### config.mk
export PLATFORM = asap7
export DESIGN_NAME = bcd_display_scan
export DESIGN_NICKNAME = d
export VERILOG_FILES = /design/src/rtl/bcd_disp_pkg.sv /design/src/rtl/bcd_to_7seg.sv /design/src/rtl/bcd_display_scan.sv
export SDC_FILE = /design/constraint.sdc
export NUM_CORES = 1
export LEC_CHECK = 0
export BUFFER_PORTS_ARGS = -buffer_cell BUFx2_ASAP7_75t_R
export CORE_UTILIZATION = 35
export CORNER = BC
export CTS_CLUSTER_DIAMETER = 30
export DETAILED_ROUTE_END_ITERATION = 12
export GPL_TIMING_DRIVEN = 0
export SLEW_MARGIN = 15
export SYNTH_ARGS = -nofsm -noshare
export SYNTH_HDL_FRONTEND = slang
export SYNTH_SLANG_ARGS = --single-unit
### constraint.sdc
# times in ps, capacitances in fF
create_clock -name clk -period 270 [get_ports clk]
set_input_delay 67.5 -clock clk [delete_from_list [all_inputs] [get_ports clk]]
set_output_delay 67.5 -clock clk [all_outputs]
set_load 5 [all_outputs]
### src/rtl/bcd_disp_pkg.sv
// Purpose: shared constants and types for the BCD seven-segment scan display.
// Latency: n/a (declarations only).
// Backpressure: n/a (declarations only).
package bcd_disp_pkg;

  // Active-low segment patterns, bit order {g,f,e,d,c,b,a}
  localparam logic [6:0] SEG_0     = 7'h40;
  localparam logic [6:0] SEG_1     = 7'h79;
  localparam logic [6:0] SEG_2     = 7'h24;
  localparam logic [6:0] SEG_3     = 7'h30;
  localparam logic [6:0] SEG_4     = 7'h19;
  localparam logic [6:0] SEG_5     = 7'h12;
  localparam logic [6:0] SEG_6     = 7'h02;
  localparam logic [6:0] SEG_7     = 7'h78;
  localparam logic [6:0] SEG_8     = 7'h00;
  localparam logic [6:0] SEG_9     = 7'h10;
  localparam logic [6:0] SEG_E     = 7'h06;
  localparam logic [6:0] SEG_BLANK = 7'h7F;

  // All anodes released (active-low)
  localparam logic [3:0] AN_OFF = 4'b1111;

  // SCAN drives one digit; GUARD is the single dark cycle between digits
  typedef enum logic {
    SCAN  = 1'b0,
    GUARD = 1'b1
  } scan_state_t;

endpackage

### src/rtl/bcd_to_7seg.sv
// Purpose: nibble to active-low seven-segment pattern, non-BCD nibbles show "E".
// Latency: purely combinational, zero cycles.
// Backpressure: none; output follows inputs continuously.
module bcd_to_7seg
  import bcd_disp_pkg::*;
(
  input  logic [3:0] digit,
  input  logic       blank,
  output logic [6:0] seg
);

  // Blank wins; otherwise table lookup with A..F folded onto the error glyph
  always_comb begin
    seg = SEG_BLANK;
    if (!blank) begin
      case (digit)
        4'd0:    seg = SEG_0;
        4'd1:    seg = SEG_1;
        4'd2:    seg = SEG_2;
        4'd3:    seg = SEG_3;
        4'd4:    seg = SEG_4;
        4'd5:    seg = SEG_5;
        4'd6:    seg = SEG_6;
        4'd7:    seg = SEG_7;
        4'd8:    seg = SEG_8;
        4'd9:    seg = SEG_9;
        default: seg = SEG_E;
      endcase
    end
  end

endmodule

### src/rtl/bcd_display_scan.sv
// Purpose: capture a 4-digit BCD result and time-multiplex it onto a common-anode display.
// Latency: load at edge k captures at edge k; seg/dp/an/bcd_err reflect it at edge k+1.
// Backpressure: none; load is accepted every cycle and never disturbs the scan.
module bcd_display_scan
  import bcd_disp_pkg::*;
#(
  parameter int unsigned REFRESH_DIV   = 100000,
  parameter bit          BLANK_LEADING = 1'b1
) (
  input  logic        clk,
  input  logic        reset,
  input  logic        load,
  input  logic [15:0] bcd_in,
  input  logic [3:0]  carry_in,
  output logic [6:0]  seg,
  output logic        dp,
  output logic [3:0]  an,
  output logic        bcd_err
);

  localparam int          CW   = (REFRESH_DIV > 1) ? $clog2(REFRESH_DIV) : 1;
  localparam logic [CW-1:0] LAST = CW'(REFRESH_DIV - 1);

  logic [15:0]   cap_q;
  logic [3:0]    carry_q;
  logic [CW-1:0] cnt_q, cnt_d;
  logic [1:0]    idx_q, idx_d;
  scan_state_t   state_q, state_d;

  logic [3:0] nib [4];
  logic [3:0] blank_vec;
  logic       zero_above;
  logic       err_any;
  logic [3:0] cur_nib;
  logic       cur_blank;
  logic [6:0] dec_seg;

  // Capture register; reset wins over a coincident load
  always_ff @(posedge clk) begin
    if (reset) begin
      cap_q   <= 16'h0000;
      carry_q <= 4'b0000;
    end else if (load) begin
      cap_q   <= bcd_in;
      carry_q <= carry_in;
    end
  end

  // Scan state, refresh counter and digit index registers
  always_ff @(posedge clk) begin
    if (reset) begin
      state_q <= SCAN;
      cnt_q   <= '0;
      idx_q   <= 2'd0;
    end else begin
      state_q <= state_d;
      cnt_q   <= cnt_d;
      idx_q   <= idx_d;
    end
  end

  // Next-state: count through SCAN, spend the final count in GUARD, then step digit
  always_comb begin
    state_d = state_q;
    cnt_d   = cnt_q;
    idx_d   = idx_q;
    case (state_q)
      SCAN: begin
        cnt_d = cnt_q + CW'(1);
        if (cnt_d == LAST) state_d = GUARD;
      end
      GUARD: begin
        cnt_d   = '0;
        idx_d   = idx_q + 2'd1;
        state_d = SCAN;
      end
      default: begin
        cnt_d   = '0;
        idx_d   = 2'd0;
        state_d = SCAN;
      end
    endcase
  end

  // Per-digit blanking: a digit blanks when it and everything above are zero;
  // error nibbles are non-zero so they block blanking below them naturally
  always_comb begin
    zero_above = 1'b1;
    blank_vec  = 4'b0000;
    err_any    = 1'b0;
    for (int i = 0; i < 4; i++) begin
      nib[i] = cap_q[4*i +: 4];
    end
    for (int i = 3; i >= 0; i--) begin
      zero_above   = zero_above && (nib[i] == 4'd0);
      blank_vec[i] = BLANK_LEADING && (i != 0) && zero_above;
      err_any      = err_any || (nib[i] > 4'd9);
    end
  end

  // Select the digit under the current anode
  always_comb begin
    cur_nib   = nib[idx_q];
    cur_blank = blank_vec[idx_q];
  end

  bcd_to_7seg u_dec (
    .digit (cur_nib),
    .blank (cur_blank),
    .seg   (dec_seg)
  );

  // Registered outputs; GUARD darkens everything to avoid ghosting between digits
  always_ff @(posedge clk) begin
    if (reset) begin
      seg     <= SEG_BLANK;
      dp      <= 1'b1;
      an      <= AN_OFF;
      bcd_err <= 1'b0;
    end else begin
      bcd_err <= err_any;
      if (state_q == GUARD) begin
        seg <= SEG_BLANK;
        dp  <= 1'b1;
        an  <= AN_OFF;
      end else begin
        seg <= dec_seg;
        dp  <= ~((idx_q == 2'd3) && carry_q[3]);
        an  <= ~(4'b0001 << idx_q);
      end
    end
  end

endmodule

### asap7_excerpts/config.mk
# Excerpt of asap7/config.mk
# The design's config.mk overrides what is set with ?=.
export DONT_USE_CELLS          = *x1p*_ASAP7* *xp*_ASAP7*
export DONT_USE_CELLS          += SDF* ICG*
export PLACE_DENSITY ?= 0.60
export MIN_ROUTING_LAYER       ?= M2
export MIN_CLK_ROUTING_LAYER   ?= M4
export MAX_ROUTING_LAYER       ?= M7
### asap7_excerpts/tech.lef
# Excerpt of asap7/lef/asap7_tech_1x_201209.lef
LAYER M2
  TYPE ROUTING ;
  DIRECTION HORIZONTAL ;
  WIDTH 0.018 ;
  PITCH 0.045 0.036 ;
END M2
LAYER M3
  TYPE ROUTING ;
  DIRECTION VERTICAL ;
  PITCH 0.036 ;
  WIDTH 0.018 ;
END M3
LAYER M4
  TYPE ROUTING ;
  DIRECTION HORIZONTAL ;
  PITCH 0.048 ;
  WIDTH 0.024 ;
END M4
LAYER M5
  TYPE ROUTING ;
  DIRECTION VERTICAL ;
  PITCH 0.048 ;
  WIDTH 0.024 ;
END M5
LAYER M6
  TYPE ROUTING ;
  DIRECTION HORIZONTAL ;
  PITCH 0.064 ;
  WIDTH 0.032 ;
END M6
LAYER M7
  TYPE ROUTING ;
  DIRECTION VERTICAL ;
  PITCH 0.064 ;
  WIDTH 0.032 ;
  TYPE ROUTING ;
  DIRECTION VERTICAL ;
END M7
# Excerpt of asap7/lef/asap7sc7p5t_28_R_1x_220121a.lef
SITE asap7sc7p5t
  CLASS CORE ;
  SIZE 0.054 BY 0.270 ;
END asap7sc7p5t
### asap7_excerpts/setRC.tcl
# Excerpt of asap7/setRC.tcl
# Resistance in kohm and capacitance in fF, per um of wire. Final timing uses extracted values instead.
set_layer_rc -layer M2 -resistance 4.62311E-02 -capacitance 1.84542E-01
set_layer_rc -layer M3 -resistance 3.63251E-02 -capacitance 1.53955E-01
set_layer_rc -layer M4 -resistance 2.03083E-02 -capacitance 1.89434E-01
set_layer_rc -layer M5 -resistance 1.93005E-02 -capacitance 1.71593E-01
set_layer_rc -layer M6 -resistance 1.18619E-02 -capacitance 1.76146E-01
set_layer_rc -layer M7 -resistance 1.25311E-02 -capacitance 1.47030E-01
set_wire_rc -signal -resistance 3.23151E-02 -capacitance 1.73323E-01
set_wire_rc -clock -resistance 5.13971E-02 -capacitance 1.44549E-01
### asap7_excerpts/cells.lib
/* Parts of the Liberty data used for synthesis and timing (excerpt, values as in the source).
   Cells: for some kinds of gate, the type with the most total area after synthesis of run 1. It
   also covers part of the worst setup path after layout of run 1. Some of that path's arcs have
   their delay table, in full. All files have the units and conditions of the first. Everything else
   is left out. */
/* asap7/lib/NLDM/asap7sc7p5t_OA_RVT_FF_nldm_211120.lib.gz */
library (asap7sc7p5t_OA_RVT_FF_nldm_211120) {
  delay_model : table_lookup;
  capacitive_load_unit (1,ff);
  leakage_power_unit : "1pW";
  time_unit : "1ps";
  voltage_unit : "1V";
  nom_temperature : 0;
  nom_voltage : 0.77;
  operating_conditions (PVT_0P77V_0C) {
    process : 1;
    temperature : 0;
    voltage : 0.77;
  }
  cell (OA211x2_ASAP7_75t_R) {
    area : 0.11664;
    leakage_power () {
      value : 109.87;
    }
    pin (Y) {
      direction : output;
      function : "(A1 * B * C) + (A2 * B * C)";
    }
    pin (A1) {
      direction : input;
      capacitance : 0.541166;
    }
    pin (A2) {
      direction : input;
      capacitance : 0.570419;
    }
    pin (B) {
      direction : input;
      capacitance : 0.437017;
    }
    pin (C) {
      direction : input;
      capacitance : 0.447261;
    }
  }
}
/* asap7/lib/NLDM/asap7sc7p5t_SIMPLE_RVT_FF_nldm_211120.lib.gz */
library (asap7sc7p5t_SIMPLE_RVT_FF_nldm_250407) {
  lu_table_template (delay_template_7x7) {
    variable_1 : input_net_transition;
    variable_2 : total_output_net_capacitance;
  }
  cell (NAND2x1_ASAP7_75t_R) {
    area : 0.08748;
    cell_leakage_power : 73.0228;
    leakage_power () {
      value : 73.0228;
    }
    pin (Y) {
      direction : output;
      function : "(!A) + (!B)";
    }
    pin (A) {
      direction : input;
      capacitance : 1.07898;
    }
    pin (B) {
      direction : input;
      capacitance : 1.08055;
    }
  }
  cell (XNOR2x1_ASAP7_75t_R) {
    area : 0.17496;
    pin (Y) {
      direction : output;
      function : "(A * B) + (!A * !B)";
      timing () {
        related_pin : "B";
        timing_sense : non_unate;
        timing_type : combinational;
        cell_rise (delay_template_7x7) {
          index_1 ("5, 10, 20, 40, 80, 160, 320");
          index_2 ("0.72, 1.44, 2.88, 5.76, 11.52, 23.04, 46.08");
          values ( \
            "7.48955, 9.42992, 13.1912, 20.5606, 35.1665, 64.327, 122.584", \
            "8.69749, 10.626, 14.3929, 21.7887, 36.4105, 65.5635, 123.844", \
            "10.4827, 12.7339, 16.782, 24.187, 38.8596, 68.0303, 126.346", \
            "13.1471, 15.8437, 20.5617, 28.8471, 43.7112, 72.9112, 131.223", \
            "17.0647, 20.4156, 26.1903, 36.0884, 52.9014, 82.6742, 141.003", \
            "23.2177, 27.3522, 34.4944, 46.808, 66.8938, 101.004, 160.736", \
            "32.6497, 38.0876, 47.2901, 62.5635, 87.5743, 128.546, 197.043" \
          );
        }
      }
    }
    pin (A) {
      direction : input;
      capacitance : 1.68122;
    }
    pin (B) {
      direction : input;
      capacitance : 1.69924;
    }
  }
}
/* asap7/lib/NLDM/asap7sc7p5t_SEQ_RVT_FF_nldm_220123.lib */
library (asap7sc7p5t_SEQ_RVT_FF_nldm_220123) {
  lu_table_template (delay_template_7x7) {
    variable_1 : input_net_transition;
    variable_2 : total_output_net_capacitance;
  }
  cell (DFFHQNx1_ASAP7_75t_R) {
    area : 0.2916;
    leakage_power () {
      value : 150.698;
    }
    pin (QN) {
      direction : output;
      function : "IQN";
      timing () {
        related_pin : "CLK";
        timing_sense : non_unate;
        timing_type : rising_edge;
        cell_fall (delay_template_7x7) {
          index_1 ("5, 10, 20, 40, 80, 160, 320");
          index_2 ("0.72, 1.44, 2.88, 5.76, 11.52, 23.04, 46.08");
          values ( \
            "32.221, 35.789, 41.5655, 50.4255, 65.2031, 92.4605, 145.878", \
            "33.746, 37.3171, 43.095, 51.954, 66.7169, 93.9906, 147.409", \
            "36.461, 40.0331, 45.8049, 54.6668, 69.46, 96.7046, 150.123", \
            "40.3932, 43.9543, 49.7248, 58.5865, 73.3693, 100.627, 154.045", \
            "45.564, 49.1282, 54.8955, 63.7651, 78.5317, 105.809, 159.231", \
            "52.3004, 55.8437, 61.6145, 70.4879, 85.2735, 112.537, 165.966", \
            "60.604, 64.1543, 69.9242, 78.7897, 93.5819, 120.861, 174.31" \
          );
        }
      }
    }
    pin (CLK) {
      direction : input;
      capacitance : 0.52201;
    }
    pin (D) {
      direction : input;
      capacitance : 0.62135;
    }
    ff (IQN,IQNN) {
      clocked_on : "CLK";
      next_state : "!D";
    }
  }
}
The excerpt's cells in the synthesized netlist of run 1:

Cells by type
* DFFHQNx1: number 50, area 14.580 µm²
* OA211x2: number 23, area 2.683 µm²
* NAND2x1: number 28, area 2.449 µm²
* XNOR2x1: number 1, area 0.175 µm²
* other types (22): number 141, area 12.495 µm²
* total: number 243, area 32.382 µm²

Cell delays on the worst setup path of the routed design of run 1:

Extracted parasitics: loads include the wires, and delays are computed at the effective capacitance, not at the whole load.

* path type: register to register
* clock arrival at the launching flip-flop: 42.2 ps

Arc by arc
* DFFHQNx1: timing arc CLK -> QN, edge in and out rise -> fall, input wire delay 0.0 ps, slew at the input 34.4 ps, load capacitance 4.46 fF, arc delay 53.2 ps
* OR5x1: timing arc C -> Y, edge in and out fall -> fall, input wire delay 0.6 ps, slew at the input 34.1 ps, load capacitance 4.65 fF, arc delay 48.0 ps
* OR3x2: timing arc C -> Y, edge in and out fall -> fall, input wire delay 0.8 ps, slew at the input 33.7 ps, load capacitance 3.77 fF, arc delay 33.4 ps
* OR5x1: timing arc E -> Y, edge in and out fall -> fall, input wire delay 0.2 ps, slew at the input 16.9 ps, load capacitance 2.46 fF, arc delay 40.1 ps
* XNOR2x1: timing arc B -> Y, edge in and out fall -> rise, input wire delay 0.1 ps, slew at the input 21.3 ps, load capacitance 1.93 fF, arc delay 14.3 ps
* AND5x1: timing arc A -> Y, edge in and out rise -> rise, input wire delay 0.1 ps, slew at the input 20.2 ps, load capacitance 1.18 fF, arc delay 29.7 ps
* AND5x1: timing arc E -> Y, edge in and out rise -> rise, input wire delay 0.2 ps, slew at the input 14.6 ps, load capacitance 0.68 fF, arc delay 30.3 ps

* arrival: 293.3 ps
* required time: 302.1 ps
* setup slack: 8.8 ps

==> results.ini, run 1 <==
[worst_setup_path]
crit_path_max_fanout=5
reg2reg_depth=6
startpoint=cnt_q[2]$_SDFF_PP0_
path_class=reg -> reg
endpoint=state_q$_SDFF_PP0_
r2r_end=state_q$_SDFF_PP0_
cp-end-kind=flip-flop
required_ps=302
rrSetupSlack_ps=9
start_kind=flip-flop
critical_path_arrival_ps=293
reg2reg_from=cnt_q[2]$_SDFF_PP0_

[power_and_ir_drop]
pwr_density_cell_mw_per_mm2=15260
p_leak_nw=23.21
ir_drop_v=0.004981

[synth]
syn_avg_cell_area_um2=0.1333
synth_xor_area_share_pct=5.493
synth_seq_cells=50
syn_inst=243
syn_nets=266
syn_area_um2=32.38
synth_comb_area_leader=simple AND/OR/NAND/NOR gates
yosysWarnings=1
synth-simple-area-share_pct=24.90
ys_types=26
synth_area_leaders=DFFHQNx1 (45%), OA211x2 (8.3%), NAND2x1 (7.6%), AND3x1 (4.1%), INVx1 (3.9%)
yosys.area_share.adder_pct=0.4052
synth_top_area_share_pct=45.02
synth_top_cell_by_area=DFFHQNx1
synth_compound_area_share_pct=17.56
synth-seq-area-share_pct=45.02

[run]
maxCapViolCount=0

[timing]
rsz0062_at_grt=no
finalMaxSlewViolations=0
fin_crit_sh_pct=96.74
setup_viol=0
tns_ps=0
skew_ps=6.160
slew_headroom_pct=83.61
period_needed_ps=261.2
worst_pin_slew_ps=52.46
whs_ps=31.92
max_freq_mhz=3829
hold_viol=0

[cts]
clk_path_buf_depth=2
cts_tree=done
clk_latency_ps=45
cts_setup_buffers=0
path_clk_slew_ps=34
cts.htree.levels=2
post_cts_resized=0
numCtsBuffers=5
ctsHoldBuffers=0
cts_sinks=50
ctsRootBufferMaster=BUFx2

[floorplanning]
start_util_pct=35.85
core-area_um2=90.32
die_area_um2=135.0
row_count=35
fp.dieW_um=11.62
ios=36
die_h_um=11.62

[routing]
drc=0
drt-vias-per-instance=5.946
first_pass_iters=3
drt-total-wl_um=516
postRouteAntennaNets=0
vias=2099
wire_per_inst_um=1.462
drtIter0Drc=77

[place]
dp_cells=345
io_buffers=32
gp_congestion=0.5202
detailed_place_hpwl_um=392

[finish]
final_cell_mix=DFFHQNx1 (50), BUFx2 (47), INVx1 (29)
n_antenna_cell=0
drive_gt1_share_pct=37.10
final_cells=353
area_growth_pct=17.07
layout_commonest_cell=DFFHQNx1
nets=305

[min_path]
hp-class=in -> reg

[grt]
grt_pass1_vias=1846
grt_pass1_wl_um=835
gr-total-overflow=0
grt_usage_pct=4.739
grt_max_degree=16

[outcome]
outcome=finished, final reports clean

-- registers in the layout, summed over array words and instances, names as in the netlist --
| signal | cells |
|---|---|
| seg | 7 |
| state_q | 1 |
| carry_q | 1 |
| dp | 1 |
| an | 4 |
| idx_q | 2 |
| cnt_q | 17 |
| bcd_err | 1 |
| cap_q | 16 |
-- cell usage after synthesis (all sizes together) --
| cell | instances |
|---|---|
| OAI21 | 10 |
| OA22 | 1 |
| BUF | 11 |
| AND2 | 9 |
| AOI21 | 1 |
| AO21 | 14 |
| OR4 | 4 |
| OR3 | 11 |
| OA211 | 23 |
| OR2 | 7 |
| AO221 | 1 |
| AND3 | 15 |
| AND4 | 2 |
| XOR2 | 7 |
| OA21 | 2 |
| DFFHQN | 50 |
| NAND2 | 28 |
| NOR2 | 7 |
| OR5 | 3 |
| AND5 | 3 |
| XNOR2 | 4 |
| INV | 29 |
| MAJ | 1 |
-- kinds of logic after synthesis --
group | Yosys count
AOI/OAI and AO/OA | 52
and+or+nand+nor | 89
xor gates and xnor gates | 11
adders and majority gates | 1
DFF | 50
buffers and inverters | 40
-- worst max-delay path, cell delays in order (launching register included) --
cell and delay (ps):
DFFHQNx1 53, OR5x1 48, OR3x2 33, OR5x1 40, XNOR2x1 14, AND5x1 30, AND5x1 30
-- stage by stage --
stage | area (µm²) | worst slack, ps | utilization [%] | power (W)
after detailed placement | 36.76 | 13.69 | 40.69 | 0.0003878
after CTS | 37.91 | 9.218 | 41.97 | 0.0005823
after floorplan | 32.38 | 23.36 | - | 0.0003705
after global routing | 37.91 | 3.002 | 41.97 | 0.0005939
after global placement | 36.76 | 12.98 | 40.69 | 0.0003876
final | 37.91 | 8.805 | 41.97 | 0.0005787
-- layer usage --
layer  wire (µm)  up-vias  global-route usage (%)
M2           230     1084                   11.19
M3           227       95                   8.328
M4            43       21                   2.099
M6             0        0                       0
M1             -      899                       -
M7             0        -                       0
M5            15        0                   1.775
-- power by group --
group	leakage, nW	switching, W	internal, W
combinational	14.4	0.0000357	0.0000391
clock	0.989	0.0000928	0.000109
sequential	7.82	0.0000113	0.000291
total	23.2	0.000140	0.000439
-- how the worst min path moves through the flow --
stage | startpoint | endpoint | depth (start not counted)
after floorplan | carry_q[3]$_SDFFE_PP0P_ | dp$_SDFF_PP1_ | 1
after global placement | carry_q[3]$_SDFFE_PP0P_ | dp$_SDFF_PP1_ | 1
after detailed placement | carry_q[3]$_SDFFE_PP0P_ | dp$_SDFF_PP1_ | 1
after CTS | reset | bcd_err$_SDFF_PP0_ | 2
after global routing | reset | bcd_err$_SDFF_PP0_ | 2
final | reset | bcd_err$_SDFF_PP0_ | 2
-- area by class of cell --
class                      count  area, µm²
fill                         490      52.42
timing repair buffer          32      2.333
clock buffer                   8      1.152
buffer                        11     0.8748
inverter                      29      1.268
sequential                    50      14.58
multi-input combinational    153      15.66
tap                           70      2.041
Note: power is estimated with default switching activity, not from simulation.
==> inputs of run 2 (changes only) <==
--- a/config.mk
+++ b/config.mk
@@ -11,6 +11,7 @@
 export CTS_CLUSTER_DIAMETER = 30
 export DETAILED_ROUTE_END_ITERATION = 12
 export GPL_TIMING_DRIVEN = 0
+export PLACE_DENSITY = 0.65
 export SLEW_MARGIN = 15
 export SYNTH_ARGS = -nofsm -noshare
 export SYNTH_HDL_FRONTEND = slang
==> run 2 against run 1 <==
Count of clock-buffer cells in the layout down 1. Critical endpoint unchanged. Largest cell class unchanged. Highest routed layer unchanged. Final cell count stayed put. Register-to-register slack about the same. Wire length rose by 0.58%.
==> results.ini, run 2 (synthesis results as in run 1) <==
[cts]
ctsHoldBuffers=0  ; unchanged
path_clk_slew_ps=32  ; was 34 ps
cts_tree=done  ; unchanged
cts.htree.levels=2  ; unchanged
cts_sinks=50  ; unchanged
clk_path_buf_depth=2  ; unchanged
post_cts_resized=0  ; unchanged
numCtsBuffers=5  ; unchanged
cts_setup_buffers=0  ; unchanged
ctsRootBufferMaster=BUFx2  ; unchanged
clk_latency_ps=42  ; was 45 ps

[worst_setup_path]
path_class=reg -> reg  ; unchanged
crit_path_max_fanout=6  ; was 5
r2r_end=state_q$_SDFF_PP0_  ; unchanged
required_ps=301  ; was 302 ps
start_kind=flip-flop  ; unchanged
reg2reg_from=cnt_q[1]$_SDFF_PP0_  ; was cnt_q[2]$_SDFF_PP0_
critical_path_arrival_ps=293  ; about the same
cp-end-kind=flip-flop  ; unchanged
reg2reg_depth=6  ; unchanged
rrSetupSlack_ps=8  ; was 9 ps

[floorplanning]
start_util_pct=35.85  ; unchanged
core-area_um2=90.32  ; unchanged
ios=36  ; unchanged
die_h_um=11.62  ; unchanged
row_count=35  ; unchanged
fp.dieW_um=11.62  ; unchanged
die_area_um2=135.0  ; unchanged

[power_and_ir_drop]
power_w=0.0005446  ; was 0.0005787 W
ir_drop_v=0.003639  ; was 0.004981 V
pwr_density_cell_mw_per_mm2=14460  ; was 15260 mW/mm²
p_leak_nw=22.95  ; was 23.21 nW

[finish]
area_growth_pct=16.30  ; was 17.07%
reg_top3=cnt_q x17, cap_q x16, seg x7  ; unchanged
nets=305  ; unchanged
final_cell_mix=DFFHQNx1 (50), BUFx2 (47), INVx1 (29)  ; unchanged
drive_gt1_share_pct=37.10  ; unchanged
layout_commonest_cell=DFFHQNx1  ; unchanged
n_antenna_cell=0  ; unchanged
multiInputGateArea_um2=15.66  ; unchanged
final_area_um2=37.66  ; was 37.91 µm²
largest_reg_flops=17  ; unchanged
nFillCells=464  ; was 490
regMostFlops=cnt_q  ; unchanged
register_area_um2=14.58  ; unchanged

[grt]
grt_pass1_vias=1989  ; was 1846
gr-total-overflow=0  ; unchanged
grt_pass1_wl_um=865  ; was 835 µm
grt_max_degree=16  ; unchanged
grt_usage_pct=4.838  ; was 4.739%

[place]
io_buffers=32  ; unchanged
placed_cell_area_um2=36.76  ; unchanged
detailed_place_hpwl_um=395.3  ; was 392 µm
gp_congestion=0.5459  ; was 0.5202

[outcome]
outcome=finished, final reports clean  ; unchanged

[min_path]
hp-class=in -> reg  ; unchanged
whs_endpoint=bcd_err$_SDFF_PP0_  ; unchanged
hold_depth=2  ; unchanged
hp-start=reset  ; unchanged

[routing]
first_pass_iters=3  ; unchanged
drtIter0Drc=85  ; was 77
drc=0  ; unchanged
drt-vias-per-instance=6.017  ; was 5.946
postRouteAntennaNets=0  ; unchanged
wire_per_inst_um=1.470  ; was 1.462 µm
wl_m3_um=233  ; was 227 µm
vias=2124  ; was 2099
routed-wl-m4_um=36  ; was 43 µm
drt-total-wl_um=519  ; was 516 µm
wl_m2_um=232  ; was 230 µm

[run]
maxCapViolCount=0  ; unchanged

[timing]
hold_viol=0  ; unchanged
slew_headroom_pct=84.40  ; was 83.61%
setup_viol=0  ; unchanged
worst_pin_slew_ps=49.92  ; was 52.46 ps
finalMaxSlewViolations=0  ; unchanged
max_freq_mhz=3824  ; was 3829 MHz
rsz0062_at_grt=no  ; unchanged
tns_ps=0  ; unchanged
fin_crit_sh_pct=96.86  ; was 96.74%
skew_ps=4.280  ; was 6.160 ps
period_needed_ps=261.5  ; was 261.2 ps

## run 2: cell count changes in the layout (fill, tap and decap cells not counted)
cell    delta
BUFx12     +1
BUFx24     -1
BUFx4f     -1
INVx3      +1
## run 2: layout make-up
cell class / instances / area share (%)
well taps: 70 / 5.420
clock inverters: 1 / 0.1936
multi-input cells: 153 / 41.58
inverters: 29 / 3.368
plain buffers: 11 / 2.323
flip-flops and latches: 50 / 38.71
repair buffers: 32 / 6.194
clock buffers: 7 / 2.207
## run 2: report_power, final
part,total (W),internal (W),switching [W]
combinational,0.0000747,0.0000391,0.0000356
sequential,0.000302,0.000291,0.0000114
clock,0.000168,0.0000781,0.0000895
## run 2: layer usage
metal | GRT usage, % | vias to the layer above | part of all wire, %
M6 | 0 | 0 | 0
M4 | 1.833 | 16 | 6.9
M5 | 1.775 | 0 | 3.3
M1 | - | 900 | -
M3 | 8.736 | 68 | 45
M7 | 0 | - | 0
M2 | 11.46 | 1140 | 45
## run 2: critical path, stage by stage (launching register included)
cell      delay, ps
DFFHQNx1         55
OR5x1            47
OR3x2            33
OR5x1            40
XNOR2x1          14
AND5x1           30
AND5x1           31
## run 2: worst max-delay path by stage
stage / startpoint / endpoint / slack, ps / cells past startpoint
floorplan: cnt_q[1]$_SDFF_PP0_ / state_q$_SDFF_PP0_ / 23 / 6
global placement: cnt_q[1]$_SDFF_PP0_ / state_q$_SDFF_PP0_ / 13 / 6
detailed placement: cnt_q[1]$_SDFF_PP0_ / state_q$_SDFF_PP0_ / 13 / 6
CTS: cnt_q[1]$_SDFF_PP0_ / state_q$_SDFF_PP0_ / 10 / 6
global route: cnt_q[1]$_SDFF_PP0_ / state_q$_SDFF_PP0_ / 4 / 6
finish: cnt_q[1]$_SDFF_PP0_ / state_q$_SDFF_PP0_ / 8 / 6
## run 2: through the flow
stage	worst slack (ps)	cells	hold slack [ps]	util, %
final	8.473	353	31.49	41.69
after global routing	3.586	353	30.09	41.69
after CTS	9.532	353	31.51	41.69
after detailed placement	12.90	345	44.80	40.69
after global placement	13.08	345	44.69	40.69
after floorplan	23.36	243	40.81	-
==> inputs of run 3 (changes only) <==
--- a/config.mk
+++ b/config.mk
@@ -5,12 +5,13 @@
 export SDC_FILE = /design/constraint.sdc
 export NUM_CORES = 1
 export LEC_CHECK = 0
+export ABC_AREA = 1
 export BUFFER_PORTS_ARGS = -buffer_cell BUFx2_ASAP7_75t_R
+export CORE_ASPECT_RATIO = 0.8
 export CORE_UTILIZATION = 35
 export CORNER = BC
 export CTS_CLUSTER_DIAMETER = 30
 export DETAILED_ROUTE_END_ITERATION = 12
-export GPL_TIMING_DRIVEN = 0
 export PLACE_DENSITY = 0.65
 export SLEW_MARGIN = 15
 export SYNTH_ARGS = -nofsm -noshare
==> run 3 against run 2 <==
Setup slack improved by 61 ps. Worst hold slack lost 0.60 ps. Non-clock buffer count shrank 10. Critical path depth did not move. Global-route usage increased by 0.21 points. Highest routed layer unchanged.
==> results.ini, run 3 <==
[outcome]
outcome=finished, final reports clean  ; unchanged

[synth]
synth_commonest_cells=DFFHQNx1 (50), INVx1 (50), OA21x2 (38)  ; was DFFHQNx1 (50), INVx1 (29), NAND2x1 (28)
syn_nets=320  ; was 266
syn_area_um2=37.38  ; was 32.38 µm²
ys_types=32  ; was 26
synth_area_leaders=DFFHQNx1 (39%), OA21x2 (10%), NAND2x1 (8.0%), NOR2x1 (6.6%), INVx1 (5.9%)  ; was DFFHQNx1 (45%), OA211x2 (8.3%), NAND2x1 (7.6%), AND3x1 (4.1%), INVx1 (3.9%)
synth_top_cell_by_area=DFFHQNx1  ; unchanged
syn_avg_cell_area_um2=0.1259  ; was 0.1333 µm²
yosysWarnings=1  ; unchanged
syn_inst=297  ; was 243
synthArstFlopShare_pct=0  ; unchanged
synth_top_area_share_pct=39.00  ; was 45.02%
synth_seq_cells=50  ; unchanged
synth-seq-area-share_pct=39.00  ; was 45.02%
synth_top_flop_cell=DFFHQNx1  ; unchanged

[timing]
period_needed_ps=200.5  ; was 261.5 ps
finalMaxSlewViolations=0  ; unchanged
rsz0062_at_grt=no  ; unchanged
setup_viol=0  ; unchanged
hold_viol=0  ; unchanged
worst_pin_slew_ps=91.95  ; was 49.92 ps
max_freq_mhz=4989  ; was 3824 MHz
slew_headroom_pct=71.27  ; was 84.40%
whs_ps=30.89  ; was 31.49 ps
tns_ps=0  ; unchanged
skew_ps=3.210  ; was 4.280 ps
fin_crit_sh_pct=74.24  ; was 96.86%

[floorplanning]
ios=36  ; unchanged
die_h_um=11.24  ; was 11.62 µm
start_util_pct=36.48  ; was 35.85%
fp.dieW_um=13.55  ; was 11.62 µm
row_count=33  ; was 35
core-area_um2=102.5  ; was 90.32 µm²
die_area_um2=152.4  ; was 135.0 µm²

[worst_setup_path]
crit_slowest_cell=DFFHQNx1  ; unchanged
crit_path_max_fanout=7  ; was 6
path_class=reg -> reg  ; unchanged
critical_path_arrival_ps=238  ; was 293 ps
cp-end-kind=flip-flop  ; unchanged
rrSetupSlack_ps=70  ; was 8 ps
required_ps=307  ; was 301 ps
critical-path-max-stage-delay_ps=70  ; was 55 ps
crit_family=simple AND/OR/NAND/NOR gates  ; unchanged
critPathBufInv=0  ; unchanged
path_cells=NOR2x2 > NAND2x1 > AND4x2 > OAI21x1 > OR2x2 > NAND2x2  ; was OR5x1 > OR3x2 > OR5x1 > XNOR2x1 > AND5x1 > AND5x1
start_kind=flip-flop  ; unchanged

[routing]
routed-wl-m4_um=47  ; was 36 µm
drt-total-wl_um=580  ; was 519 µm
drt-vias-per-instance=5.739  ; was 6.017
first_pass_iters=2  ; was 3
vias=2284  ; was 2124
drtIter0Drc=21  ; was 85
wl_m3_um=229  ; was 233 µm
wl_m2_um=288  ; was 232 µm
wire_per_inst_um=1.457  ; was 1.470 µm
postRouteAntennaNets=0  ; unchanged
drc=0  ; unchanged

[grt]
grt_pass1_vias=2199  ; was 1989
grt_usage_pct=5.045  ; was 4.838%
grt_max_degree=20  ; was 16
grt_pass1_wl_um=967  ; was 865 µm
grt_util_m2_pct=12.98  ; was 11.46%
gr-total-overflow=0  ; unchanged
m3_usage_pct=8.301  ; was 8.736%
use_m4_pct=2.249  ; was 1.833%
top_usage_layer=M2  ; unchanged

[cts]
cts_tree=done  ; unchanged
path_clk_slew_ps=20  ; was 32 ps
ctsHoldBuffers=0  ; unchanged
cts_sinks=50  ; unchanged
clk_latency_ps=44  ; was 42 ps
post_cts_resized=0  ; unchanged
cts_setup_buffers=0  ; unchanged
clk_path_buf_depth=2  ; unchanged
ctsRootBufferMaster=BUFx4  ; was BUFx2
numCtsBuffers=5  ; unchanged
cts.htree.levels=2  ; unchanged

[finish]
nets=354  ; was 305
nFillCells=542  ; was 464
reg_top3=cnt_q x17, cap_q x16, seg x7  ; unchanged
regMostFlops=cnt_q  ; unchanged
largest_reg_flops=17  ; unchanged
final_cell_mix=INVx1 (50), DFFHQNx1 (50), OA21x2 (38)  ; was DFFHQNx1 (50), BUFx2 (47), INVx1 (29)
area_growth_pct=13.73  ; was 16.30%
drive_gt1_share_pct=38.86  ; was 37.10%
n_antenna_cell=0  ; unchanged

[min_path]
hp-class=in -> reg  ; unchanged

[power_and_ir_drop]
pwr_density_cell_mw_per_mm2=14070  ; was 14460 mW/mm²
clockPowerShare_pct=36.9  ; was 30.8%
ir_drop_v=0.004408  ; was 0.003639 V
p_int_w=0.0004541  ; was 0.0004081 W
p_leak_nw=25.35  ; was 22.95 nW
p_comb_share_pct=13.5  ; was 13.7%
p_switching_w=0.0001440  ; was 0.0001365 W
pwr-share-seq_pct=49.6  ; was 55.5%
swShare_pct=24.08  ; was 25.07%

[place]
gp_congestion=0.5249  ; was 0.5459
detailed_place_hpwl_um=470.2  ; was 395.3 µm
io_buffers=32  ; unchanged

[run]
maxCapViolCount=0  ; unchanged

==> run 3: final cells by class <==
type	instances	area [µm²]	area share, %
multi-input combinational	186	19.77	46.50
sequential	50	14.58	34.29
inverter	55	2.522	5.933
timing repair buffer	33	2.420	5.693
tap	66	1.925	4.527
clock buffer	8	1.298	3.052
==> run 3: power by group through the flow <==
stage	sequential (W)	clock, W	combinational, W
floorplan	0.000307	0	0.0000653
global placement	0.000308	0	0.0000810
detailed placement	0.000308	0	0.0000813
CTS	0.000297	0.000222	0.0000816
global route	0.000297	0.000230	0.0000847
finish	0.000297	0.000221	0.0000808
==> run 3: final timing paths <==
check,endpoint,depth (start not counted),start
worst min register to register,dp$_SDFF_PP1_,1,carry_q[3]$_SDFFE_PP0P_
worst max register to register,seg[1]$_SDFF_PP1_,6,idx_q[0]$_SDFFE_PP0P_
worst max-delay path,seg[1]$_SDFF_PP1_,6,idx_q[0]$_SDFFE_PP0P_
worst min-delay path,bcd_err$_SDFF_PP0_,2,reset
==> run 3: per-stage QoR <==
step	power, W	instances	util [%]	worst slack, ps	instance area, µm²
floorplan	0.0003722	297	-	83.51	37.38
global placement	0.0003886	390	40.22	50.75	41.22
detailed placement	0.0003889	390	40.22	49.60	41.22
CTS	0.0006010	398	41.49	69.02	42.52
global route	0.0006119	398	41.49	62.47	42.52
finish	0.0005981	398	41.49	69.54	42.52
==> run 3: worst reg2reg max path: cells and delay by family, from the launching register on <==
family | cells | stage delay (ps)
AOI/OAI and AO/OA | 1 | 13
and+or+nand+nor | 5 | 112
DFF | 1 | 70
==> run 3: layer usage <==
metal  vias to the layer above  part of all wire, %
M3                          84                   39
M2                        1194                   50
M1                         990                    -
M7                           -                    0
M5                           0                  2.6
M4                          16                  8.1
M6                           0                    0
==> run 3: cell families after synthesis <==
logic type                count (synthesis)  share of synthesized area, %
buffers and inverters                    61                         8.112
DFF                                      50                         39.00
xor gates and xnor gates                  5                         2.184
and+or+nand+nor                         114                         31.16
AOI/OAI and AO/OA                        67                         19.54
